<file path="config.mk">
export PLATFORM = asap7
export DESIGN_NAME = wb_regbank_responder
export DESIGN_NICKNAME = d
export VERILOG_FILES = /design/src/rtl/wb_regbank_responder.sv
export SDC_FILE = /design/constraint.sdc
export NUM_CORES = 1
export LEC_CHECK = 0
export ABC_AREA = 0
export BUFFER_PORTS_ARGS = -buffer_cell BUFx2_ASAP7_75t_R
export CELL_PAD_IN_SITES_DETAIL_PLACEMENT = 0
export CELL_PAD_IN_SITES_GLOBAL_PLACEMENT = 1
export CORE_ASPECT_RATIO = 1.4
export CORE_UTILIZATION = 47
export CORNER = WC
export DETAILED_ROUTE_END_ITERATION = 8
export GPL_TIMING_DRIVEN = 0
export PLACE_DENSITY_LB_ADDON = 0.3
export SKIP_CTS_REPAIR_TIMING = 1
export SLEW_MARGIN = 0
export SYNTH_ARGS = -nofsm -noshare
export SYNTH_HDL_FRONTEND = slang
export SYNTH_SLANG_ARGS = --single-unit
</file>
<file path="constraint.sdc">
# times in ps, capacitances in fF
create_clock -name clk -period 995 [get_ports clk]
set_input_delay 99.5 -clock clk [delete_from_list [all_inputs] [get_ports clk]]
set_output_delay 99.5 -clock clk [all_outputs]
set_load 1 [all_outputs]
</file>
<file path="src/rtl/wb_regbank_responder.sv">
// wb_regbank_responder
// Wishbone classic responder holding NUM_REGS read/write registers and a
// read-only status word at word address NUM_REGS. Each access is acknowledged
// after WAIT_STATES idle cycles with a single-cycle ACK.
// Optional build macro: WB_RESP_ERR_EN -- accesses above the status address
// answer with wb_ERR instead of wb_ACK.
`timescale 1ns/1ps

module wb_regbank_responder #(
  parameter int DATA_WIDTH    = 32,
  parameter int ADDRESS_WIDTH = 14,
  parameter int SEL_WIDTH     = 4,
  parameter int NUM_REGS      = 4,
  parameter int WAIT_STATES   = 0
) (
  input  logic                           clk,
  input  logic                           reset,
  input  logic                           wb_CYC,
  input  logic                           wb_STB,
  input  logic                           wb_WE,
  input  logic [ADDRESS_WIDTH-1:0]       wb_ADR,
  input  logic [DATA_WIDTH-1:0]          wb_DAT_MOSI,
  input  logic [SEL_WIDTH-1:0]           wb_SEL,
  output logic [DATA_WIDTH-1:0]          wb_DAT_MISO,
  output logic                           wb_ACK,
  output logic                           wb_ERR,
  input  logic [DATA_WIDTH-1:0]          status_in,
  output logic [NUM_REGS*DATA_WIDTH-1:0] regs_q,
  output logic [NUM_REGS-1:0]            wr_pulse
);

  typedef enum logic [1:0] {IDLE, WAIT, RESP, DONE} state_t;

  localparam logic [ADDRESS_WIDTH-1:0] STATUS_ADR = ADDRESS_WIDTH'(NUM_REGS);
  localparam logic [3:0]               WAIT_INIT  = 4'(WAIT_STATES);

  state_t                   state_q, state_d;
  logic [3:0]               ctr_q, ctr_d;
  logic                     latch, commit;
  logic                     we_q;
  logic [ADDRESS_WIDTH-1:0] adr_q;
  logic [SEL_WIDTH-1:0]     sel_q;
  logic [DATA_WIDTH-1:0]    dat_q;
  logic                     eff_we;
  logic [ADDRESS_WIDTH-1:0] eff_adr;
  logic [SEL_WIDTH-1:0]     eff_sel;
  logic [DATA_WIDTH-1:0]    eff_dat;
  logic [DATA_WIDTH-1:0]    regs_r [NUM_REGS];
  logic [DATA_WIDTH-1:0]    rd_data;
  logic [DATA_WIDTH-1:0]    miso_q;
  logic [NUM_REGS-1:0]      pulse_q;

  // Next-state logic: decides when a request is taken, counted down and committed.
  always_comb begin
    state_d = state_q;
    ctr_d   = ctr_q;
    latch   = 1'b0;
    commit  = 1'b0;
    case (state_q)
      IDLE: begin
        if (wb_CYC && wb_STB) begin
          latch = 1'b1;
          ctr_d = WAIT_INIT;
          if (WAIT_STATES == 0) begin
            state_d = RESP;
            commit  = 1'b1;
          end else begin
            state_d = WAIT;
          end
        end
      end
      WAIT: begin
        if (!wb_CYC) begin
          state_d = IDLE;
          ctr_d   = 4'd0;
        end else begin
          ctr_d = ctr_q - 4'd1;
          if (ctr_q == 4'd1) begin
            state_d = RESP;
            commit  = 1'b1;
          end
        end
      end
      RESP: state_d = DONE;
      DONE: begin
        if (!wb_CYC || !wb_STB) state_d = IDLE;
      end
      default: state_d = IDLE;
    endcase
  end

  // Zero-wait commits happen on the request edge itself, so use the live bus then.
  always_comb begin
    if (state_q == IDLE) begin
      eff_we  = wb_WE;
      eff_adr = wb_ADR;
      eff_sel = wb_SEL;
      eff_dat = wb_DAT_MOSI;
    end else begin
      eff_we  = we_q;
      eff_adr = adr_q;
      eff_sel = sel_q;
      eff_dat = dat_q;
    end
  end

  // Read mux: registers, then status word; anything else reads as zero.
  always_comb begin
    rd_data = '0;
    for (int k = 0; k < NUM_REGS; k++) begin
      if (eff_adr == ADDRESS_WIDTH'(k)) rd_data = regs_r[k];
    end
    if (eff_adr == STATUS_ADR) rd_data = status_in;
  end

  // State register and wait counter.
  always_ff @(posedge clk) begin
    if (reset) begin
      state_q <= IDLE;
      ctr_q   <= 4'd0;
    end else begin
      state_q <= state_d;
      ctr_q   <= ctr_d;
    end
  end

  // Capture the request so it survives the wait states.
  always_ff @(posedge clk) begin
    if (reset) begin
      we_q  <= 1'b0;
      adr_q <= '0;
      sel_q <= '0;
      dat_q <= '0;
    end else if (latch) begin
      we_q  <= wb_WE;
      adr_q <= wb_ADR;
      sel_q <= wb_SEL;
      dat_q <= wb_DAT_MOSI;
    end
  end

  // Register writes, write pulses and read data, all valid only for the response cycle.
  always_ff @(posedge clk) begin
    if (reset) begin
      for (int k = 0; k < NUM_REGS; k++) regs_r[k] <= '0;
      miso_q  <= '0;
      pulse_q <= '0;
    end else begin
      miso_q  <= '0;
      pulse_q <= '0;
      if (commit) begin
        if (eff_we) begin
          for (int k = 0; k < NUM_REGS; k++) begin
            if (eff_adr == ADDRESS_WIDTH'(k)) begin
              pulse_q[k] <= 1'b1;
              for (int b = 0; b < SEL_WIDTH; b++) begin
                if (eff_sel[b]) regs_r[k][b*8 +: 8] <= eff_dat[b*8 +: 8];
              end
            end
          end
        end else begin
          miso_q <= rd_data;
        end
      end
    end
  end

  for (genvar k = 0; k < NUM_REGS; k++) begin : g_regs_out
    assign regs_q[k*DATA_WIDTH +: DATA_WIDTH] = regs_r[k];
  end

  assign wb_DAT_MISO = miso_q;
  assign wr_pulse    = pulse_q;

`ifdef WB_RESP_ERR_EN
  logic err_q;

  // Remember whether the committed access was above the status address.
  always_ff @(posedge clk) begin
    if (reset)       err_q <= 1'b0;
    else if (commit) err_q <= (eff_adr > STATUS_ADR);
  end

  assign wb_ACK = (state_q == RESP) && !err_q;
  assign wb_ERR = (state_q == RESP) &&  err_q;
`else
  assign wb_ACK = (state_q == RESP);
  assign wb_ERR = 1'b0;
`endif

endmodule

</file>
==> flow_summary.toml, run 1 <==
[sta]
rsz0062_at_grt = "no"
setup_viol = 0
tns_ps = 0
slew_viol_final = 0
fin_skew_ps = 10.39
hold-worst-slack_ps = 27.29
slew_headroom_pct = 51.68
period_share_pct = 59.06
worst_pin_slew_ps = 154.6
fmax_ghz = 1.702
hold_viol = 0
fin_crit_ps = 587.7

[clocking]
cts.sinks = 221
cts_buffer_depth = 3
cts_max_level = 1
numCtsBuffers = 14
path_clk_slew_ps = 24
clk_latency_ps = 116
cts_tree = "done"
cts-root-buf = "BUFx8"

[detailed_routing]
drc = 0
ant_nets = 0
viasPerCell = 7.289
wl_mm = 4.354
dr.pass1.iters = 4
drt-wirelength-per-cell_um = 2.590
vias = 12250
drt_iter0_drc = 217

[critical_path]
cp-start-kind = "flop"
cp_slowest_cell = "DFFHQNx1"
crit_path_max_fanout = 10
path_cells = "BUFx6f -> NAND2x2 -> NAND2x1 -> NAND2x2 -> OA211x2 -> BUFx3 -> AND2x4 -> BUFx2 -> AO32x1 -> BUFx2"
criticalPathCategory = "reg -> reg"
max_stage_delay_ps = 80
required_ps = 1101
crit_arrival_ps = 694
worstSetupEndpointType = "flop"

[synth]
synth.distinct_cells = 37
synth.area.top_cells = "DFFHQNx1 41%, OA21x2 6.4%, BUFx2 6.2%"
synth_seq_area_share_pct = 40.64
avgSynthCellArea_um2 = 0.1272
synthCells = 1247
ys_ff_latch = 221
synth_nets = 1334
synth_top_cell_by_area = "DFFHQNx1"
yosysTopAreaCellShare_pct = 40.64
netlist_area_um2 = 158.6
yosysWarnings = 1

[power]
vdd_drop_max_mv = 1.564
total_power_mw = 0.4629
power.density_mw_per_mm2 = 2473
cellLeakagePower_nw = 2813

[global_route]
grt_pass1_vias = 11320
grt_max_degree = 24
grt_usage_pct = 12.32
grt_pass1_wl_mm = 6.368
overflow = 0

[finish]
fin_nets = 1600
drive_gt1_share_pct = 44.97
syn_to_final_growth_pct = 18.04
diodes = 0

[die]
io_pins = 253
die_h_um = 23.73
die_area_um2 = 415.9
die_w_um = 17.52
initial_core_util_pct = 47.37
rows = 80
core_area_um2 = 334.8

[place]
gp_congestion = 0.5820
hpwl_mm = 3.461
port_buffers = 250

[run]
cap_violations = 0

[status]
status = "finished clean"

[hold_path]
hold_path_class = "in -> reg"
per-stage QoR:
step,worst slack [ps],cell area (um^2),cells,utilization (%)
detailed placement,418.4,181.5,1657,54.21
CTS,408.1,187.2,1681,55.92
global placement,419.6,181.5,1657,54.21
finish,407.3,187.2,1681,55.92
floorplan,495.5,158.6,1247,-
global route,386.1,187.2,1681,55.92
final timing paths:
check / cells past startpoint / startpoint / slack [ps] / endpoint
worst max register to register: 10 / state_q[0] / 407 / wb_DAT_MISO[16]
worst min-delay path: 3 / wb_CYC / 27 / state_q[1]
worst max-delay path: 10 / state_q[0] / 407 / wb_DAT_MISO[16]
worst min register to register: 2 / regs_r[1][22] / 98 / regs_r[1][22]
cells by family after synthesis:
group,count (synthesis),synth area share (%)
AO/OA/AOI/OAI,436,30.62
XOR/XNOR,1,0.1011
buffers and inverters,359,15.17
flip-flops,221,40.64
other,1,0.02758
AND/OR/NAND/NOR,229,13.45
critical path, delay by kind of cell, from the launching register on:
kind | cells | cell delay (ps)
and+or+nand+nor | 4 | 198
AOI/OAI and AO/OA | 2 | 129
buffers and inverters | 4 | 164
DFF | 1 | 80
where the power goes:
part	switching [mW]	internal, mW
clock	0.0750	0.0858
combinational	0.0451	0.0369
sequential	0.00344	0.214
total	0.124	0.337
final cells by class:
class,instances,area (um^2)
tap,160,4.666
clock inverter,1,0.4082
inverter,175,7.655
sequential,221,64.44
clock buffer,23,5.307
multi-input combinational,666,70.04
tie,1,0.04374
timing repair buffer,250,18.23
fill,1942,147.6
buffer,184,16.40
placed cells by master (no fill, tap or decap), drive strengths merged, types with 2 or more instances in the layout:
cell      n
NAND2    88
AND4     10
OAI21    64
OR5      16
AO21    107
NOR3      3
NOR2     10
AO222    32
BUF     457
OA211    54
INV     175
AO221     2
AOI21    44
OR4       2
OR3       9
DFFHQN  221
OA21     99
AND3     77
AND2     10
AO32     32
OR2       3
flip-flops by register name, summed over array words and instances (netlist names), 2 cells and up:
name and count:
ctr_q 4, sel_q 4, wb_DAT_MISO 32, wr_pulse 4
dat_q 32, regs_r 128, adr_q 14, state_q 2
synth_stat cells, drive strengths merged:
cell / n
DFFHQN: 221
BUF: 184
INV: 175
AO21: 107
OA21: 99
NAND2: 88
AND3: 77
OAI21: 64
OA211: 54
AOI21: 44
AO222: 32
AO32: 32
OR5: 16
AND2: 10
AND4: 10
NOR2: 10
OR3: 9
NOR3: 3
OR2: 3
AO221: 2
OR4: 2
AND5: 1
AO22: 1
AOI22: 1
TIELO: 1
XNOR2: 1
routing by layer:
metal	GRT usage (%)	wire [um]
M2	25.61	1504
M3	27.68	2258
M4	2.773	399
M5	3.353	192
M6	0	0
M7	0	0
No activity file was read; power rests on OpenSTA's default activity.
==> run 2: changes to the inputs <==
Settings changed: ABC_AREA 0 to 1, CORE_UTILIZATION 47 to 44.
Clock period 995 ps to 570 ps, I/O delays scaled along.
==> run 2 against run 1 <==
  * The run now ends with setup timing unresolved
  * Non-clock buffer count grew 15
  * First-iteration DRC count down 12%
  * Combinational power increased to 2.8 times the previous value
  * Via count is 2.3% higher
  * Sequential share of layout area is 2.2 points lower
  * Hold slack got worse by 25 ps
  * Clock-buffer cell count down 2
==> flow_summary.toml, run 2 <==
[finish]
largest_reg_flops = 128
regMostFlops = "regs_r"
final_cell_mix = "412 x BUFx2, 221 x DFFHQNx1, 188 x INVx1"
final_area_um2 = 199.8
fin_util_pct = 54.20
drive_gt1_share_pct = 37.14
syn_to_final_growth_pct = 21.90
final-instance-count-excl-fill = 1789
fin_nets = 1701
diodes = 0
layout_commonest_cell = "BUFx2"

[clocking]
cts_tree = "done"
path_clk_slew_ps = 25
cts.sinks = 221
clk_latency_ps = 119
cts_max_level = 1
numCtsBuffers = 14
cts_buffer_depth = 3
cts-root-buf = "BUFx8"

[place]
port_buffers = 250
gp_congestion = 0.5713
place_area_um2 = 187.0
hpwl_mm = 3.477
dpl_worst_slack_ps = -35.46
placedCellCount = 1687

[synth]
yosysWarnings = 1
synth_seq_area_share_pct = 39.32
synth.area.top_cells = "DFFHQNx1 39%, OAI21x1 8.8%, OAI22x1 7.3%"
avgSynthCellArea_um2 = 0.1292
netlist_area_um2 = 163.9
synth_nets = 1356
synth-main-ff-cell = "DFFHQNx1"
synth.distinct_cells = 28
async_flop_share_pct = 0
post-synth-top-count-cell = "DFFHQNx1"
synth_top_cell_by_area = "DFFHQNx1"
yosysTopAreaCellShare_pct = 39.32
ys_ff_latch = 221
synth_commonest_cells = "221 x DFFHQNx1, 190 x INVx1, 123 x OAI21x1"
synthCells = 1269

[detailed_routing]
dr.pass1.iters = 4
drt_iter0_drc = 190
wl_mm = 4.446
drc = 0
ant_nets = 0
vias = 12530
drt-wirelength-per-cell_um = 2.485
viasPerCell = 7.003

[die]
die_area_um2 = 454.8
rows = 84
initial_core_util_pct = 44.46
die_h_um = 24.84
die_w_um = 18.31
core_area_um2 = 368.6
io_pins = 253

[power]
vdd_drop_max_mv = 3.280
cellLeakagePower_nw = 2794
power.density_mw_per_mm2 = 4529
total_power_mw = 0.9049

[critical_path]
criticalPathCategory = "reg -> reg"
crit_arrival_ps = 671
crit_path_max_fanout = 8
worstSetupEndpointType = "flop"
cp-start-kind = "flop"
required_ps = 669

[global_route]
grt_pass1_wl_mm = 6.476
overflow = 0
grt_max_degree = 24
grt_pass1_vias = 11270
grt_usage_pct = 11.37

[sta]
hold_viol = 0
fin_crit_ps = 572.6
tns_ps = -11.64
period_share_pct = 100.4
worst_pin_slew_ps = 169.8
setup_slack_ps = -2.557
slew_viol_final = 0
setup_viol = 8
rsz0062_at_grt = "yes"
fin_skew_ps = 11.89
fmax_ghz = 1.747
slew_headroom_pct = 46.95
hold-worst-slack_ps = 2.376

[hold_path]
hold_path_class = "in -> reg"

[status]
violations = "setup timing"
status = "finished, violations left"

[run]
cap_violations = 0
run 2: cell count changes after synthesis, sizes merged, moves of 40 or more:
cell,previous run,this run
AOI21,44,90
AO21,107,67
OAI21,64,123
AND3,77,5
BUF,184,120
OA21,99,20
OR3,9,65
NOR2,10,54
OAI22,0,82
NAND3,0,49
run 2: where the power goes:
| part | switching (mW) | leakage (nW) | total, mW | internal [mW] |
|---|---|---|---|---|
| Sequential | 0.00832 | 564 | 0.389 | 0.380 |
| Clock | 0.129 | 116 | 0.280 | 0.151 |
| Combinational | 0.150 | 2110 | 0.236 | 0.0835 |
| Total | 0.288 | 2790 | 0.905 | 0.614 |
run 2: cell type report:
type / instances / area (um^2)
multi-input combinational: 730 / 82.00
fill: 2082 / 168.9
tap: 168 / 4.899
inverter: 197 / 8.865
timing repair buffer: 329 / 24.33
tie: 1 / 0.04374
clock buffer: 21 / 5.205
buffer: 120 / 9.710
sequential: 221 / 64.44
clock inverter: 2 / 0.2916
run 2: path summary, 6_finish.rpt:
check                     start              end  slack [ps]  cells after the start
hold / removal    status_in[17]  wb_DAT_MISO[17]           2                      4
hold reg to reg    regs_r[1][4]     regs_r[1][4]          76                      1
setup / recovery     state_q[0]     regs_r[2][3]          -3                     12
setup reg to reg     state_q[0]     regs_r[2][3]          -3                     12
run 2: cell families after synthesis:
family                    synth area share (%)
and+or+nand+nor                          19.34
xor gates and xnor gates               0.09786
DFF                                      39.32
AOI/OAI and AO/OA                        30.25
buffers and inverters                    10.97
other                                  0.02669
run 2: routing by layer:
| layer | track usage (%) | up-vias | routed length, um |
|---|---|---|---|
| M6 | 0 | 0 | 0 |
| M3 | 23.78 | 671 | 2236 |
| M5 | 2.826 | 0 | 149 |
| M4 | 2.902 | 147 | 352 |
| M1 | - | 4849 | - |
| M2 | 25.55 | 6862 | 1707 |
| M7 | 0 | - | 0 |
run 2: critical path, cell delays in order (launching register included):
cell and delay [ps]:
DFFHQNx1 117, NAND2x2 53, BUFx6f 37, NOR2x2 15
NAND3x1 27, NAND2x2 32, NAND2x2 31, BUFx6f 32
NOR2x2 23, NAND2x2 48, INVx4 36, NAND2x2 59
OAI22x1 32
==> run 3: changes to the inputs <==
Settings changed: CORE_ASPECT_RATIO 1.4 to not set, GPL_TIMING_DRIVEN 0 to not set.
==> run 3 against run 2 <==
  * The flow now finishes without violations
  * Total power is 2.8% higher
  * First-iteration DRC count is 16% higher
  * Sequential share of layout area decreased by 0.77 points
  * Combinational power down 3%
  * Clock power up 12%
  * Design area is 2.5% higher
  * Via count grew 3.2%
  * Core utilization is 1.3 points higher
  * Die area decreased by 0.24%
  * Clock-buffer cell count is 28 higher
  * Critical path depth fell by 2
  * Largest cell class unchanged
==> flow_summary.toml, run 3 (same netlist as run 2, synthesis figures left out) <==
[status]
status = "finished clean"

[sta]
setup_viol = 0
fin_crit_ps = 544.7
hold-worst-slack_ps = 8.865
rsz0062_at_grt = "no"
fin_skew_ps = 12.74
fmax_ghz = 1.836
period_share_pct = 95.56
slew_viol_final = 0
tns_ps = 0
hold_viol = 0
slew_headroom_pct = 17.44
worst_pin_slew_ps = 264.2

[critical_path]
cp-start-kind = "flop"
criticalPathCategory = "reg -> reg"
r2r_cells = 10
path_cells = "BUFx2 -> INVx1 -> AND3x1 -> INVx1 -> OAI21x1 -> AND3x2 -> NAND2x1 -> BUFx6f -> OR3x1 -> OAI21x1"
cp_slowest_cell = "DFFHQNx1"
crit_path_max_fanout = 16
r2r_start = "state_q[0]"
r2r_end = "regs_r[1][23]"
rrSetupSlack_ps = 25
worstSetupEndpointType = "flop"
crit_arrival_ps = 663
required_ps = 688
cpLargestDelayFamily = "simple AND/OR/NAND/NOR gates"
path_buf_inv = 4
max_stage_delay_ps = 97

[power]
switching_share_pct = 30.63
pwr-share-seq_pct = 41.8
vdd_drop_max_mv = 1.610
power.density_mw_per_mm2 = 4545
power.net_switching_mw = 0.2850
p_int_mw = 0.6426
pwr-share-comb_pct = 24.5
cellLeakagePower_nw = 2806
power.share.clock_pct = 33.7

[global_route]
grt_max_degree = 96
grt_usage_pct = 10.81
grt_pass1_wl_mm = 6.223
grt_pass1_vias = 10920
overflow = 0

[finish]
syn_to_final_growth_pct = 24.89
fin_util_pct = 55.54
final_cell_mix = "488 x BUFx2, 221 x DFFHQNx1, 189 x INVx1"
layout_commonest_cell = "BUFx2"
largest_reg_flops = 128
drive_gt1_share_pct = 40.01
regMostFlops = "regs_r"
diodes = 0
fin_nets = 1774

[clocking]
clk_latency_ps = 147
numCtsBuffers = 28
path_clk_slew_ps = 22
cts.sinks = 221
cts_buffer_depth = 3
cts_tree = "done"
cts_max_level = 1
cts-root-buf = "BUFx4"

[detailed_routing]
drt-wirelength-per-cell_um = 2.344
dr.pass1.iters = 4
wl_m2_mm = 1.795
viasPerCell = 6.996
drc = 0
m4RoutedLength_um = 355
wl_mm = 4.334
ant_nets = 0
wl_m3_mm = 2.034
drt_iter0_drc = 221
vias = 12940

[run]
cap_violations = 0

[place]
port_buffers = 251
hpwl_mm = 3.116
gp_congestion = 0.5685

[die]
core_area_um2 = 368.5
rows = 71
die_h_um = 21.30
die_area_um2 = 453.6
initial_core_util_pct = 44.47
die_w_um = 21.30
io_pins = 253

[hold_path]
worstHoldStart = "wb_STB"
hold_path_end = "state_q[1]"
hold_path_class = "in -> reg"
whs_path_depth = 4
run 3: cell count changes in the layout (fill, tap and decap cells not counted), sizes merged:
cell,change
INV,-1
BUF,+87
run 3: how the worst max path moves through the flow:
stage | start | endpoint | cells past startpoint
global route | state_q[0] | regs_r[0][13] | 11
floorplan | state_q[0] | regs_r[0][23] | 13
CTS | state_q[1] | wb_DAT_MISO[14] | 12
detailed placement | state_q[1] | wb_DAT_MISO[6] | 12
global placement | state_q[1] | wb_DAT_MISO[19] | 12
finish | state_q[0] | regs_r[1][23] | 10
run 3: through the flow:
stage | instance area (um^2) | instances | setup WS, ps | total power [mW]
after detailed placement | 182.4 | 1594 | 18.97 | 0.6094
after CTS | 189.7 | 1644 | 13.10 | 0.9127
final | 204.7 | 1849 | 25.29 | 0.9304
after floorplan | 163.9 | 1269 | 35.88 | 0.5729
after global routing | 204.7 | 1849 | 2.017 | 0.9566
after global placement | 182.4 | 1594 | 28.78 | 0.6084
run 3: worst reg2reg max path, stage delays in order, from the launching register on:
cell and delay, ps:
DFFHQNx1 97, BUFx2 56, INVx1 31, AND3x1 53, INVx1 25, OAI21x1 32
AND3x2 73, NAND2x1 35, BUFx6f 46, OR3x1 56, OAI21x1 14
run 3: cell type report:
cell class | instances | area [um^2]
Fill cell | 2097 | 163.8
Sequential cell | 221 | 64.44
Timing Repair Buffer | 508 | 38.45
Tie cell | 1 | 0.04374
Inverter | 197 | 8.835
Clock inverter | 1 | 0.07290
Clock buffer | 49 | 7.232
Multi-Input combinational cell | 730 | 81.47
Tap cell | 142 | 4.141
run 3: routing by layer:
layer / part of all wire (%) / GRT usage (%) / vias up
M7: 0 / 0 / -
M1: - / - / 5008
M4: 8.2 / 2.473 / 185
M5: 3.4 / 2.593 / 0
M3: 47 / 20.92 / 737
M2: 41 / 26.82 / 7006
M6: 0 / 0 / 0
run 3: power by group through the flow:
stage	registers, mW	logic, mW	clock network [mW]
2_1_floorplan	0.401	0.172	0
3_3_place_gp	0.401	0.208	0
3_5_place_dp	0.401	0.209	0
4_1_cts	0.389	0.209	0.315
5_1_grt	0.389	0.239	0.329
6_report	0.389	0.228	0.314
